### src/rtl/cpu_pkg.sv
// Shared types and defaults for the CPU pipeline stages.
package cpu_pkg;

  typedef enum logic [1:0] {
    MEM_NONE = 2'b00,
    MEM_LDR  = 2'b01,
    MEM_STR  = 2'b10
  } mem_op_t;

  typedef enum logic {
    MU_IDLE = 1'b0,
    MU_WAIT = 1'b1
  } mu_state_t;

  localparam int MU_TIMEOUT_CYC = 16;

endpackage

### src/rtl/mem_timeout_ctr.sv
// Wait-cycle counter for the memory unit; hit flags the last permitted WAIT cycle.
module mem_timeout_ctr #(
  parameter int TIMEOUT_CYC = cpu_pkg::MU_TIMEOUT_CYC
) (
  input  logic clk,
  input  logic rst,
  input  logic clr,
  input  logic en,
  output logic hit
);

  localparam logic [7:0] TERM = 8'(TIMEOUT_CYC - 1);

  logic [7:0] cnt_q, cnt_d;

  always_comb begin
    cnt_d = cnt_q;
    if (clr)     cnt_d = 8'd0;
    else if (en) cnt_d = cnt_q + 8'd1;
  end

  always_ff @(posedge clk) begin
    if (rst) cnt_q <= 8'd0;
    else     cnt_q <= cnt_d;
  end

  assign hit = (cnt_q == TERM);

endmodule

### src/rtl/memory_unit.sv
// Memory pipeline stage: issues LDR/STR over a ready handshake, returns load data
// to the regfile load port and stalls upstream while an access is outstanding.
//
// state   | meaning
// MU_IDLE | accepting ops; NONE passes through, LDR/STR launch a request
// MU_WAIT | request outstanding; bus outputs frozen, upstream stalled
module memory_unit
  import cpu_pkg::*;
#(
  parameter int ADDR_W      = 11,
  parameter int TIMEOUT_CYC = MU_TIMEOUT_CYC
) (
  input  logic              clk,
  input  logic              rst,
  input  logic              in_valid,
  input  logic [1:0]        in_op,
  input  logic [31:0]       in_addr,
  input  logic [31:0]       in_str_data,
  input  logic [3:0]        in_rd,
  input  logic [3:0]        in_rn,
  output logic              stall,
  output logic              mem_req,
  output logic              mem_we,
  output logic [ADDR_W-1:0] mem_addr,
  output logic [31:0]       mem_wdata,
  input  logic [31:0]       mem_rdata,
  input  logic              mem_rdy,
  output logic              w_en_ldr,
  output logic [3:0]        w_addr_ldr,
  output logic [31:0]       w_data_ldr,
  output logic [3:0]        rd_memory_unit,
  output logic [3:0]        rn_memory_unit,
  output logic              mem_err
);

  mu_state_t         state_q, state_d;
  logic              req_q, req_d;
  logic              we_q, we_d;
  logic [ADDR_W-1:0] addr_q, addr_d;
  logic [31:0]       wdata_q, wdata_d;
  logic              wen_q, wen_d;
  logic [3:0]        waddr_q, waddr_d;
  logic [31:0]       wdat_q, wdat_d;
  logic [3:0]        rd_q, rd_d;
  logic [3:0]        rn_q, rn_d;
  logic              err_q, err_d;
  logic              cnt_clr, cnt_en, cnt_hit;
  logic              op_ldr, op_str;

  assign op_ldr = (in_op == MEM_LDR);
  assign op_str = (in_op == MEM_STR);

  mem_timeout_ctr #(.TIMEOUT_CYC(TIMEOUT_CYC)) u_timeout (
    .clk (clk),
    .rst (rst),
    .clr (cnt_clr),
    .en  (cnt_en),
    .hit (cnt_hit)
  );

  always_comb begin
    state_d = state_q;
    req_d   = req_q;
    we_d    = we_q;
    addr_d  = addr_q;
    wdata_d = wdata_q;
    wen_d   = 1'b0;
    waddr_d = waddr_q;
    wdat_d  = wdat_q;
    rd_d    = rd_q;
    rn_d    = rn_q;
    err_d   = err_q;
    cnt_clr = 1'b0;
    cnt_en  = 1'b0;
    case (state_q)
      MU_IDLE: begin
        if (in_valid) begin
          rd_d = in_rd;
          rn_d = in_rn;
          if (op_ldr || op_str) begin
            addr_d  = in_addr[ADDR_W-1:0];
            if (op_str) wdata_d = in_str_data;
            waddr_d = in_rd;
            we_d    = op_str;
            req_d   = 1'b1;
            cnt_clr = 1'b1;
            state_d = MU_WAIT;
          end
        end
      end
      MU_WAIT: begin
        // Completion takes priority over a timeout on the same edge.
        if (mem_rdy) begin
          req_d   = 1'b0;
          state_d = MU_IDLE;
          if (!we_q) begin
            wdat_d = mem_rdata;
            wen_d  = 1'b1;
          end
        end else if (cnt_hit) begin
          req_d   = 1'b0;
          err_d   = 1'b1;
          state_d = MU_IDLE;
        end else begin
          cnt_en = 1'b1;
        end
      end
      default: state_d = MU_IDLE;
    endcase
  end

  always_ff @(posedge clk) begin
    if (rst) begin
      state_q <= MU_IDLE;
      req_q   <= 1'b0;
      we_q    <= 1'b0;
      addr_q  <= '0;
      wdata_q <= '0;
      wen_q   <= 1'b0;
      waddr_q <= '0;
      wdat_q  <= '0;
      rd_q    <= '0;
      rn_q    <= '0;
      err_q   <= 1'b0;
    end else begin
      state_q <= state_d;
      req_q   <= req_d;
      we_q    <= we_d;
      addr_q  <= addr_d;
      wdata_q <= wdata_d;
      wen_q   <= wen_d;
      waddr_q <= waddr_d;
      wdat_q  <= wdat_d;
      rd_q    <= rd_d;
      rn_q    <= rn_d;
      err_q   <= err_d;
    end
  end

  assign stall          = (state_q == MU_WAIT);
  assign mem_req        = req_q;
  assign mem_we         = we_q;
  assign mem_addr       = addr_q;
  assign mem_wdata      = wdata_q;
  assign w_en_ldr       = wen_q;
  assign w_addr_ldr     = waddr_q;
  assign w_data_ldr     = wdat_q;
  assign rd_memory_unit = rd_q;
  assign rn_memory_unit = rn_q;
  assign mem_err        = err_q;

endmodule

### config.mk
export PLATFORM = ihp-sg13g2
export DESIGN_NAME = memory_unit
export DESIGN_NICKNAME = d
export VERILOG_FILES = /design/src/rtl/cpu_pkg.sv /design/src/rtl/mem_timeout_ctr.sv /design/src/rtl/memory_unit.sv
export SDC_FILE = /design/constraint.sdc
export NUM_CORES = 1
export LEC_CHECK = 0
export BUFFER_PORTS_ARGS = -buffer_cell sg13g2_buf_2
export CAP_MARGIN = 20
export CORE_ASPECT_RATIO = 1.25
export CORE_MARGIN = 22
export CORE_UTILIZATION = 49
export DETAILED_ROUTE_END_ITERATION = 6
export HOLD_SLACK_MARGIN = 0.08
export PLACE_DENSITY = 0.89
export SLEW_MARGIN = 20
export SYNTH_ARGS = -nofsm -noshare
export SYNTH_HDL_FRONTEND = slang
export SYNTH_SLANG_ARGS = --single-unit
export TNS_END_PERCENT = 5
### constraint.sdc
create_clock -name clk -period 1.32 [get_ports clk]
set_clock_uncertainty 0.1 [all_clocks]
set_input_delay 0.264 -clock clk [delete_from_list [all_inputs] [get_ports clk]]
set_output_delay 0.264 -clock clk [all_outputs]
set_load 0.03 [all_outputs]
==> results of run 1 <==
-- worst max-delay path, delay by kind of cell, from the launching register on --
kind | cells | cell delay, ps
AO/OA/AOI/OAI | 1 | 90
buffers and inverters | 1 | 190
flip-flops | 1 | 280
AND/OR/NAND/NOR | 3 | 490
-- report_power, final --
part	internal [µW]	switching (µW)
Sequential	4240	40.8
Clock	1840	914
Combinational	349	372
Total	6430	1330
-- cells in the mapped netlist --
cell | count | area [µm²]
or2_1 | 2 | 18.1
nand2b_2 | 1 | 14.5
a21oi_1 | 92 | 835
o21ai_1 | 3 | 27.2
and2_1 | 2 | 18.1
dfrbpq_1 | 100 | 4900
xnor2_1 | 3 | 43.5
nand2_1 | 147 | 1070
nor4_1 | 2 | 21.8
nor2_2 | 1 | 10.9
xor2_1 | 1 | 14.5
buf_8 | 8 | 189
nor2b_2 | 1 | 12.7
buf_4 | 4 | 58.1
nand4_1 | 1 | 10.9
nor4_2 | 1 | 21.8
nand2b_1 | 35 | 318
nor2b_1 | 2 | 18.1
tiehi | 1 | 7.26
nand2_2 | 1 | 10.9
nor3_1 | 4 | 36.3
buf_1 | 15 | 109
buf_2 | 3 | 27.2
nor2_1 | 12 | 87.1
nand3_1 | 1 | 9.07
nor3_2 | 1 | 16.3
or4_1 | 1 | 14.5
and4_1 | 1 | 14.5
a221oi_1 | 1 | 14.5
nand3b_1 | 1 | 12.7
and3_1 | 2 | 25.4
inv_1 | 4 | 21.8
-- kinds of logic (layout without fill, tap and decap cells) --
group,Yosys count,count (layout),share of synthesized area
other cells,1,100,0.000907
flops,100,100,0.612
simple gates,219,219,0.220
buf+inv,34,352,0.0506
xor+xnor,4,4,0.00725
compound gates,96,96,0.109
-- timing repair --
item / CTS / global route
endpoints found under the hold margin: 89 / 0
hold buffers: 85 / 0
resized for setup: 0 / 6
setup endpoints to repair: 0 / 47
setup buffers: 0 / 7
-- cells in the final DEF, fill, tap and decap left out, types with 2 or more instances in the layout --
master         netlist  routed
buf_1               15      42
o21ai_1              3       3
buf_16               0      16
dfrbpq_1           100     100
nand2_1            147     147
buf_2                3     187
nor2_1              12      12
and3_1               2       2
buf_8                8       4
nor4_1               2       2
nor2b_1              2       2
or2_1                2       2
a21oi_1             92      91
dlygate4sd3_1        0      85
tiehi                1     100
nor3_1               4       4
xnor2_1              3       3
buf_4                4       2
nand2b_1            35      35
inv_1                4      16
-- state kept, by name (all words and copies together), names as in the netlist --
| register | count |
|---|---|
| mem_err | 1 |
| mem_we | 1 |
| stall | 1 |
| mem_addr | 11 |
| mem_req | 1 |
| mem_wdata | 32 |
| w_en_ldr | 1 |
| u_timeout.cnt_q | 8 |
| w_addr_ldr | 4 |
| rn_memory_unit | 4 |
| w_data_ldr | 32 |
| rd_memory_unit | 4 |
-- cell type report --
class                      count  area share
clock buffer                  17      0.0592
clock inverter                12     0.00516
inverter                       4     0.00172
multi-input combinational    319       0.213
sequential                   100       0.387
tie                          100      0.0574
timing repair buffer         319       0.276
-- final timing paths --
check	from	to	depth (start not counted)
worst min register to register	mem_err$_SDFFE_PP0P_	mem_err$_SDFFE_PP0P_	2
worst max register to register	stall$_SDFF_PP0_	w_data_ldr[31]$_SDFFE_PP0P_	5
worst max-delay path	stall$_SDFF_PP0_	w_data_ldr[31]$_SDFFE_PP0P_	5
worst min-delay path	mem_rdy	mem_req$_SDFFE_PP0P_	3
-- per-layer routing --
| metal | part of all wire | vias up | wire [µm] |
|---|---|---|---|
| Metal5 | 0.000085 | - | 2 |
| Metal4 | 0.055 | 2 | 1280 |
| Metal3 | 0.35 | 198 | 8130 |
| Metal2 | 0.60 | 2157 | 14000 |
| Metal1 | - | 2294 | - |
-- through the flow --
step | setup slack, ps | cells | setup TNS (ps) | power, µW
floorplan | 213 | 553 | 0 | 4610
global placement | 40.3 | 750 | 0 | 4810
detailed placement | -18.4 | 750 | -30.2 | 4840
CTS | 30.0 | 864 | 0 | 7740
global route | -68.1 | 871 | -728 | 7950
finish | 32.7 | 871 | 0 | 7750
==> impl_metrics.env, run 1 <==
export IMPL_slew_headroom=0.874
export IMPL_syn_mean_instance_area_um2=17.6
export IMPL_synth_seq_cells=100
export IMPL_wire_per_inst_um=26.9
export IMPL_grt_use_total=0.108
export IMPL_final_core_util=0.795
export IMPL_nets=971
export IMPL_cts_buffers=17
export IMPL_grt_pass1_vias=4535
export IMPL_grt_max_degree=17
export IMPL_power_density_nw_per_um2=613
export IMPL_drt_iter0_markers=397
export IMPL_critPathMaxStageDelay_ps=280
export IMPL_synth_cell_types=32
export IMPL_ant_nets=0
export IMPL_max_freq_mhz=777
export IMPL_drive_gt1_frac=0.249
export IMPL_rrSetupSlack_ps=30
export IMPL_num_rows=37
export IMPL_finalSetupViolations=0
export IMPL_cts_max_path_buffers=2
export IMPL_critPathArrivalTime_ps=1350
export IMPL_tightestPinTransition_ps=316
export IMPL_status="finished, violations left"
export IMPL_critPathLaunchType="flop"
export IMPL_die_h_um=187
export IMPL_path_cells="nand2_1 > nor2_2 > buf_2 > nand2_1 > a21oi_1"
export IMPL_finalCritPeriodShare=0.975
export IMPL_cp_common_cell="nand2_1"
export IMPL_path_max_fanout=8
export IMPL_slew_viol_final=0
export IMPL_irDropWorstVdd_mv=13.8
export IMPL_endpoint_kind="flop"
export IMPL_post_route_drc_count=0
export IMPL_ff_latch_area_um2=4900
export IMPL_start_util=0.503
export IMPL_hold_class="input pin to flop"
export IMPL_portBuffers=180
export IMPL_maxCapViolations=0
export IMPL_die_w_um=158
export IMPL_violations="max-fanout violations"
export IMPL_fillCellCount=585
export IMPL_finalHoldViolCount=0
export IMPL_dr_pass1_iters=4
export IMPL_core_area_um2=15900
export IMPL_ys_warn_count=1
export IMPL_metal4_usage=0.00173
export IMPL_pin_count=202
export IMPL_multi_input_area_um2=2700
export IMPL_ctsHtreeMaxLevel=4
export IMPL_rsz0062_at_grt="true"
export IMPL_period_minus_slack_ps=1290
export IMPL_cpMaxStageDelayCell="dfrbpq_1"
export IMPL_cts_root_buffer="buf_8"
export IMPL_grtUsagemetal3=0.130
export IMPL_yosysSeqAreaShare=0.612
export IMPL_vias=4651
export IMPL_n_antenna_cell=0
export IMPL_gp_congestion=0.586
export IMPL_synthToLayoutAreaGrowth_pct=58.1
export IMPL_drt_wl_total_um=23400
export IMPL_antenna_found_initial=0
export IMPL_drv_fanout=1
export IMPL_fin_hold_ws_ps=125
export IMPL_grtUsagemetal2=0.322
export IMPL_setup_worst_path_class="flop to flop"
export IMPL_worstPathRequired_ps=1390
export IMPL_final_area_um2=12700
export IMPL_cts_clk_slew_worst_paths_ps=30
export IMPL_cts_tree="done"
export IMPL_grt_busiest_layer="Metal2"
export IMPL_clock_sinks=100
export IMPL_clk_latency_ps=300
export IMPL_syn_area_um2=8000
export IMPL_dp_hpwl_um=15900
export IMPL_grt_pass1_wl_um=34200
export IMPL_viasPerCell=5.34
export IMPL_synthCells=454
export IMPL_tapCellCount=0
export IMPL_die_area_um2=29600
export IMPL_leakagePower_uw=0.321
export IMPL_gr_total_overflow=0
export IMPL_placed_cell_area_um2=10400
No activity file was read; power rests on OpenSTA's default activity.
==> run 2: changes to the inputs <==
ABC_AREA = 1   (was unset)
CORE_UTILIZATION = 48   (was 49)
PLACE_DENSITY = 0.88   (was 0.89)
==> run 2 against run 1 <==
The flow still finishes with violations (max-fanout violations). Worst hold slack worse by 33 ps. Maximum frequency up 1.6%. Power increased by 2.2%. Largest cell class unchanged. Register-to-register slack improved by 130 ps. Critical path type is now input pin to flop. Largest power group unchanged. Die area decreased by 1.6%. Highest routed layer unchanged. Area after synthesis decreased by 4.1%. Final cell count down 2.5%. Critical path depth is 2 higher. First-iteration DRC count shrank 20%. Final area down 3.2%. Core utilization is 1.9 points lower.
==> impl_metrics.env, run 2 <==
export IMPL_status="finished, violations left"
export IMPL_violations="max-fanout violations"
export IMPL_start_util=0.487
export IMPL_synthCells=443
export IMPL_slew_viol_final=0
export IMPL_core_area_um2=15800
export IMPL_finalSetupViolations=0
export IMPL_maxCapViolations=0
export IMPL_final_core_util=0.776
export IMPL_period_minus_slack_ps=1270
export IMPL_path_max_fanout=8
export IMPL_critPathMaxStageDelay_ps=360
export IMPL_critPathLaunchType="input pin"
export IMPL_syn_area_um2=7680
export IMPL_synth_largest_area_cell="dfrbpq_1"
export IMPL_vias=4448
export IMPL_drt_iter0_markers=317
export IMPL_pin_count=202
export IMPL_cts_buffers=17
export IMPL_rsz0062_at_grt="false"
export IMPL_drt_wl_total_um=22300
export IMPL_setup_worst_path_class="input pin to flop"
export IMPL_ant_nets=0
export IMPL_gr_total_overflow=0
export IMPL_dp_hpwl_um=15500
export IMPL_cts_clk_slew_worst_paths_ps=30
export IMPL_finalCritPeriodShare=0.960
export IMPL_yosysSeqAreaShare=0.638
export IMPL_wl_metal4_um=1800
export IMPL_final_common_cell="buf_2"
export IMPL_yosysMostFrequentCell="dfrbpq_1"
export IMPL_max_freq_mhz=789
export IMPL_p_int_uw=6500
export IMPL_drive_gt1_frac=0.266
export IMPL_clk_latency_ps=290
export IMPL_irDropWorstVdd_mv=16.8
export IMPL_clock_sinks=100
export IMPL_grt_max_degree=17
export IMPL_n_antenna_cell=0
export IMPL_slew_headroom=0.928
export IMPL_cpMaxStageDelayCell="dlygate4sd3_1"
export IMPL_gp_congestion=0.587
export IMPL_die_area_um2=29100
export IMPL_synth_seq_cells=100
export IMPL_cts_root_buffer="buf_8"
export IMPL_seqPwrFrac=0.551
export IMPL_power_density_nw_per_um2=647
export IMPL_endpoint_kind="flop"
export IMPL_cts_max_path_buffers=2
export IMPL_leakagePower_uw=0.337
export IMPL_post_route_drc_count=0
export IMPL_dr_pass1_iters=5
export IMPL_portBuffers=180
export IMPL_synthToLayoutAreaGrowth_pct=59.4
export IMPL_worstPathRequired_ps=1380
export IMPL_ys_top_cells_by_area="dfrbpq_1 64%, a21oi_1 11%, o21ai_1 11%, inv_1 6.5%, buf_1 1.6%"
export IMPL_syn_mean_instance_area_um2=17.3
export IMPL_grt_use_total=0.103
export IMPL_synth_top_cell_area_share=0.638
export IMPL_nets=949
export IMPL_ctsHtreeMaxLevel=4
export IMPL_synth_cell_types=20
export IMPL_synth_common_cells="100 x dfrbpq_1, 96 x a21oi_1, 91 x inv_1"
export IMPL_p_clk_frac=0.345
export IMPL_hold_class="input pin to flop"
export IMPL_die_w_um=157
export IMPL_critPathArrivalTime_ps=1330
export IMPL_num_rows=37
export IMPL_wire_per_inst_um=26.3
export IMPL_switching_share=0.179
export IMPL_grt_pass1_vias=4210
export IMPL_cp_common_cell="buf_2"
export IMPL_tightestPinTransition_ps=180
export IMPL_power_switching_uw=1420
export IMPL_fin_hold_ws_ps=92.4
export IMPL_grt_pass1_wl_um=32200
export IMPL_ys_flop_type="dfrbpq_1"
export IMPL_wl_metal3_um=7910
export IMPL_cts_tree="done"
export IMPL_power_frac_comb=0.105
export IMPL_r2r_cells=6
export IMPL_wl_metal2_um=12600
export IMPL_viasPerCell=5.24
export IMPL_setup_tns_ps=0
export IMPL_tapCellCount=0
export IMPL_antenna_found_initial=0
export IMPL_drv_fanout=1
export IMPL_finalHoldViolCount=0
export IMPL_hold_depth=3
export IMPL_mostFrequentLayoutCells="193 x buf_2, 103 x inv_1, 100 x dfrbpq_1, 100 x tiehi, 96 x a21oi_1"
export IMPL_ys_warn_count=1
export IMPL_die_h_um=185
export IMPL_path_cells="dlygate4sd3_1 > buf_2 > inv_1 > buf_1 > buf_2 > o21ai_1 > a21oi_1"
[run 2: cell count changes after synthesis, sizes merged, moves of 4 or more]
cell and delta:
a21oi +4, inv +87, nand2 -134, nand2b -35, nor2 -6, nor3 -4, o21ai +87
[run 2: cell type report]
cell class | instances | area, µm²
flip-flops and latches | 100 | 4900
fillers | 609 | 3540
repair buffers | 305 | 3260
multi-input cells | 224 | 2050
clock buffers | 17 | 749
tie cells | 100 | 726
inverters | 91 | 495
clock inverters | 12 | 65.3
[run 2: power groups by stage]
stage | clock network (µW) | logic (µW) | registers (µW)
5_1_grt | 2870 | 889 | 4370
3_3_place_gp | 0 | 651 | 4390
6_report | 2730 | 829 | 4360
4_1_cts | 2770 | 797 | 4360
2_1_floorplan | 0 | 209 | 4530
3_5_place_dp | 0 | 670 | 4400
[run 2: worst paths after layout]
kind	start	to	slack, ps
max	rst	w_addr_ldr[0]$_SDFFE_PP0P_	50
min	in_str_data[21]	mem_wdata[21]$_SDFFE_PP0P_	90
max reg2reg	stall$_SDFF_PP0_	w_data_ldr[10]$_SDFFE_PP0P_	160
min reg2reg	w_data_ldr[9]$_SDFFE_PP0P_	w_data_ldr[9]$_SDFFE_PP0P_	180
[run 2: timing repair]
action                                  in CTS  in global routing
gates resized for setup                      0                  5
hold endpoints to repair                    74                  1
setup buffers                                0                  0
endpoints found under the setup margin       0                 12
hold buffers                                67                  1
[run 2: per-layer routing]
metal | global-route usage | vias up | share of wire
Metal5 | 0 | - | 0.00018
Metal4 | 0.0174 | 4 | 0.081
Metal3 | 0.124 | 229 | 0.35
Metal2 | 0.296 | 1993 | 0.56
Metal1 | - | 2222 | -
[run 2: stage by stage]
stage	worst slack [ps]	total power [µW]	area, µm²	instances
3_3_place_gp	36.5	5040	10300	752
3_5_place_dp	2.55	5070	10300	752
2_1_floorplan	190	4740	8400	542
4_1_cts	29.7	7920	12200	848
5_1_grt	13.3	8140	12200	849
6_report	52.8	7920	12200	849
[run 2: kinds of logic after synthesis]
kind of cell / share of synthesized area
AND/OR/NAND/NOR: 0.0447
buffers and inverters: 0.0945
other: 0.000945
AO/OA/AOI/OAI: 0.220
flip-flops: 0.638
XOR/XNOR: 0.00189
[run 2: critical path, delay by kind of cell]
| kind | cells | cell delay, ps |
|---|---|---|
| buffers and inverters | 5 | 900 |
| AO/OA/AOI/OAI | 2 | 160 |
==> run 3: changes to the inputs <==
CORE_UTILIZATION = 52   (was 48)
PLACE_DENSITY = 0.94   (was 0.88)
TNS_END_PERCENT = 1   (was 5)
clock period = 1.6 ns   (was 1.32 ns; I/O delays follow)
==> run 3 against run 2 <==
The run still ends with max-fanout violations unresolved. Sequential power shrank 18%. Sequential share of layout area grew 3.1 points. Count of clock-buffer cells in the layout is the same.
==> impl_metrics.env, run 3 (same netlist as run 2, synthesis figures left out) <==
export IMPL_status="finished, violations left"
export IMPL_violations="max-fanout violations"
export IMPL_slew_viol_final=0
export IMPL_max_freq_mhz=737
export IMPL_vias=4391
export IMPL_clk_latency_ps=340
export IMPL_slew_headroom=0.872
export IMPL_period_minus_slack_ps=1360
export IMPL_path_max_fanout=8
export IMPL_critPathLaunchType="flop"
export IMPL_p_total_uw=5630
export IMPL_hold_start="in_str_data[19]"
export IMPL_setup_slack_ps=243
export IMPL_leakagePower_uw=0.286
export IMPL_tapCellCount=0
export IMPL_hold_class="input pin to flop"
export IMPL_core_area_um2=14400
export IMPL_irDropWorstVdd_mv=7.37
export IMPL_critPathArrivalTime_ps=1470
export IMPL_cts_max_path_buffers=2
export IMPL_fin_hold_ws_ps=92.3
export IMPL_dpl_worst_slack_ps=103
export IMPL_nets=914
export IMPL_dp_hpwl_um=15600
export IMPL_portBuffers=180
export IMPL_critPathMaxStageDelay_ps=220
export IMPL_post_route_drc_count=0
export IMPL_n_antenna_cell=0
export IMPL_finalHoldViolCount=0
export IMPL_endpoint_kind="flop"
export IMPL_setup_worst_path_class="flop to flop"
export IMPL_power_density_nw_per_um2=496
export IMPL_finalSetupViolations=0
export IMPL_final_common_cell="buf_2"
export IMPL_antenna_found_initial=0
export IMPL_die_area_um2=27500
export IMPL_viasPerCell=5.39
export IMPL_finalCritPeriodShare=0.848
export IMPL_ant_nets=0
export IMPL_rrSetupSlack_ps=240
export IMPL_grt_pass1_wl_um=30300
export IMPL_drt_wl_total_um=21700
export IMPL_grt_max_degree=17
export IMPL_r2r_end="mem_wdata[11]$_SDFFE_PP0P_"
export IMPL_tightestPinTransition_ps=320
export IMPL_cts_tree="done"
export IMPL_cpMaxStageDelayCell="dfrbpq_1"
export IMPL_worstPathRequired_ps=1720
export IMPL_die_h_um=180
export IMPL_drv_fanout=1
export IMPL_num_rows=35
export IMPL_drive_gt1_frac=0.268
export IMPL_grt_pass1_vias=4074
export IMPL_pin_count=202
export IMPL_hold_depth=3
export IMPL_grt_use_total=0.103
export IMPL_start_util=0.535
export IMPL_wire_per_inst_um=26.7
export IMPL_maxCapViolations=0
export IMPL_wl_metal3_um=7840
export IMPL_cts_clk_slew_worst_paths_ps=40
export IMPL_ctsHtreeMaxLevel=4
export IMPL_rsz0062_at_grt="false"
export IMPL_gr_total_overflow=0
export IMPL_cts_root_buffer="buf_4"
export IMPL_hold_path_end="mem_wdata[19]$_SDFFE_PP0P_"
export IMPL_mostFrequentLayoutCells="188 x buf_2, 103 x inv_1, 100 x dfrbpq_1, 100 x tiehi, 96 x a21oi_1"
export IMPL_setup_tns_ps=0
export IMPL_gp_congestion=0.616
export IMPL_rr_startpoint="stall$_SDFF_PP0_"
export IMPL_wl_metal4_um=1430
export IMPL_drt_iter0_markers=284
export IMPL_cts_buffers=17
export IMPL_dr_pass1_iters=4
export IMPL_wl_metal2_um=12400
export IMPL_synthToLayoutAreaGrowth_pct=47.8
export IMPL_die_w_um=153
export IMPL_path_cells="nor2b_1 > nand3b_1 > buf_8 > buf_2 > buf_1 > o21ai_1 > a21oi_1"
export IMPL_clock_sinks=100
export IMPL_r2r_cells=7
==> run 3: cell count changes in the layout (fill, tap and decap cells not counted), sizes merged <==
cell,change
dlygate4sd3,-28
buf,-7
==> run 3: worst max path at each step <==
stage	startpoint	to	slack [ps]	cells past startpoint
2_1_floorplan	in_valid	mem_wdata[20]$_SDFFE_PP0P_	430	7
3_3_place_gp	in_valid	mem_wdata[11]$_SDFFE_PP0P_	190	8
3_5_place_dp	in_valid	mem_wdata[14]$_SDFFE_PP0P_	100	8
4_1_cts	stall$_SDFF_PP0_	mem_wdata[14]$_SDFFE_PP0P_	270	7
5_1_grt	stall$_SDFF_PP0_	mem_wdata[14]$_SDFFE_PP0P_	160	7
6_report	stall$_SDFF_PP0_	mem_wdata[11]$_SDFFE_PP0P_	240	7
==> run 3: report_power, final <==
part | internal (µW) | total, µW | switching (µW)
clock | 778 | 1410 | 630
sequential | 3550 | 3590 | 48.5
combinational | 250 | 630 | 380
total | 4570 | 5630 | 1060
==> run 3: cell type report <==
| cell class | instances | area [µm²] |
|---|---|---|
| Clock buffer | 17 | 392 |
| Clock inverter | 12 | 65.3 |
| Inverter | 91 | 495 |
| Multi-Input combinational cell | 224 | 2040 |
| Tie cell | 100 | 726 |
| Fill cell | 522 | 3000 |
| Timing Repair Buffer | 270 | 2730 |
| Sequential cell | 100 | 4900 |
==> run 3: routing by layer <==
| metal | vias up | part of all wire | GRT usage |
|---|---|---|---|
| Metal4 | 4 | 0.066 | 0.00847 |
| Metal2 | 2038 | 0.57 | 0.295 |
| Metal3 | 202 | 0.36 | 0.132 |
| Metal5 | - | 0.00060 | 0 |
| Metal1 | 2147 | - | - |
==> run 3: per-stage QoR <==
step                      instance area, µm²  utilization  cells
after floorplan                         8400            -    542
after global placement                 10200        0.713    745
after detailed placement               10200        0.713    745
after CTS                              11200        0.783    807
after global routing                   11300        0.791    814
final                                  11300        0.791    814
==> run 3: worst max-delay path: cells and delay by family (launching register included) <==
kind | cells | cell delay [ps]
buffers and inverters | 3 | 360
DFF | 1 | 220
AOI/OAI and AO/OA | 2 | 160
and+or+nand+nor | 2 | 390
==> run 3: timing repair <==
item / 4_1_cts / 5_1_grt
endpoints found under the hold margin: 40 / 7
setup buffers: 0 / 0
hold buffers: 33 / 7
gates resized for setup: 0 / 0
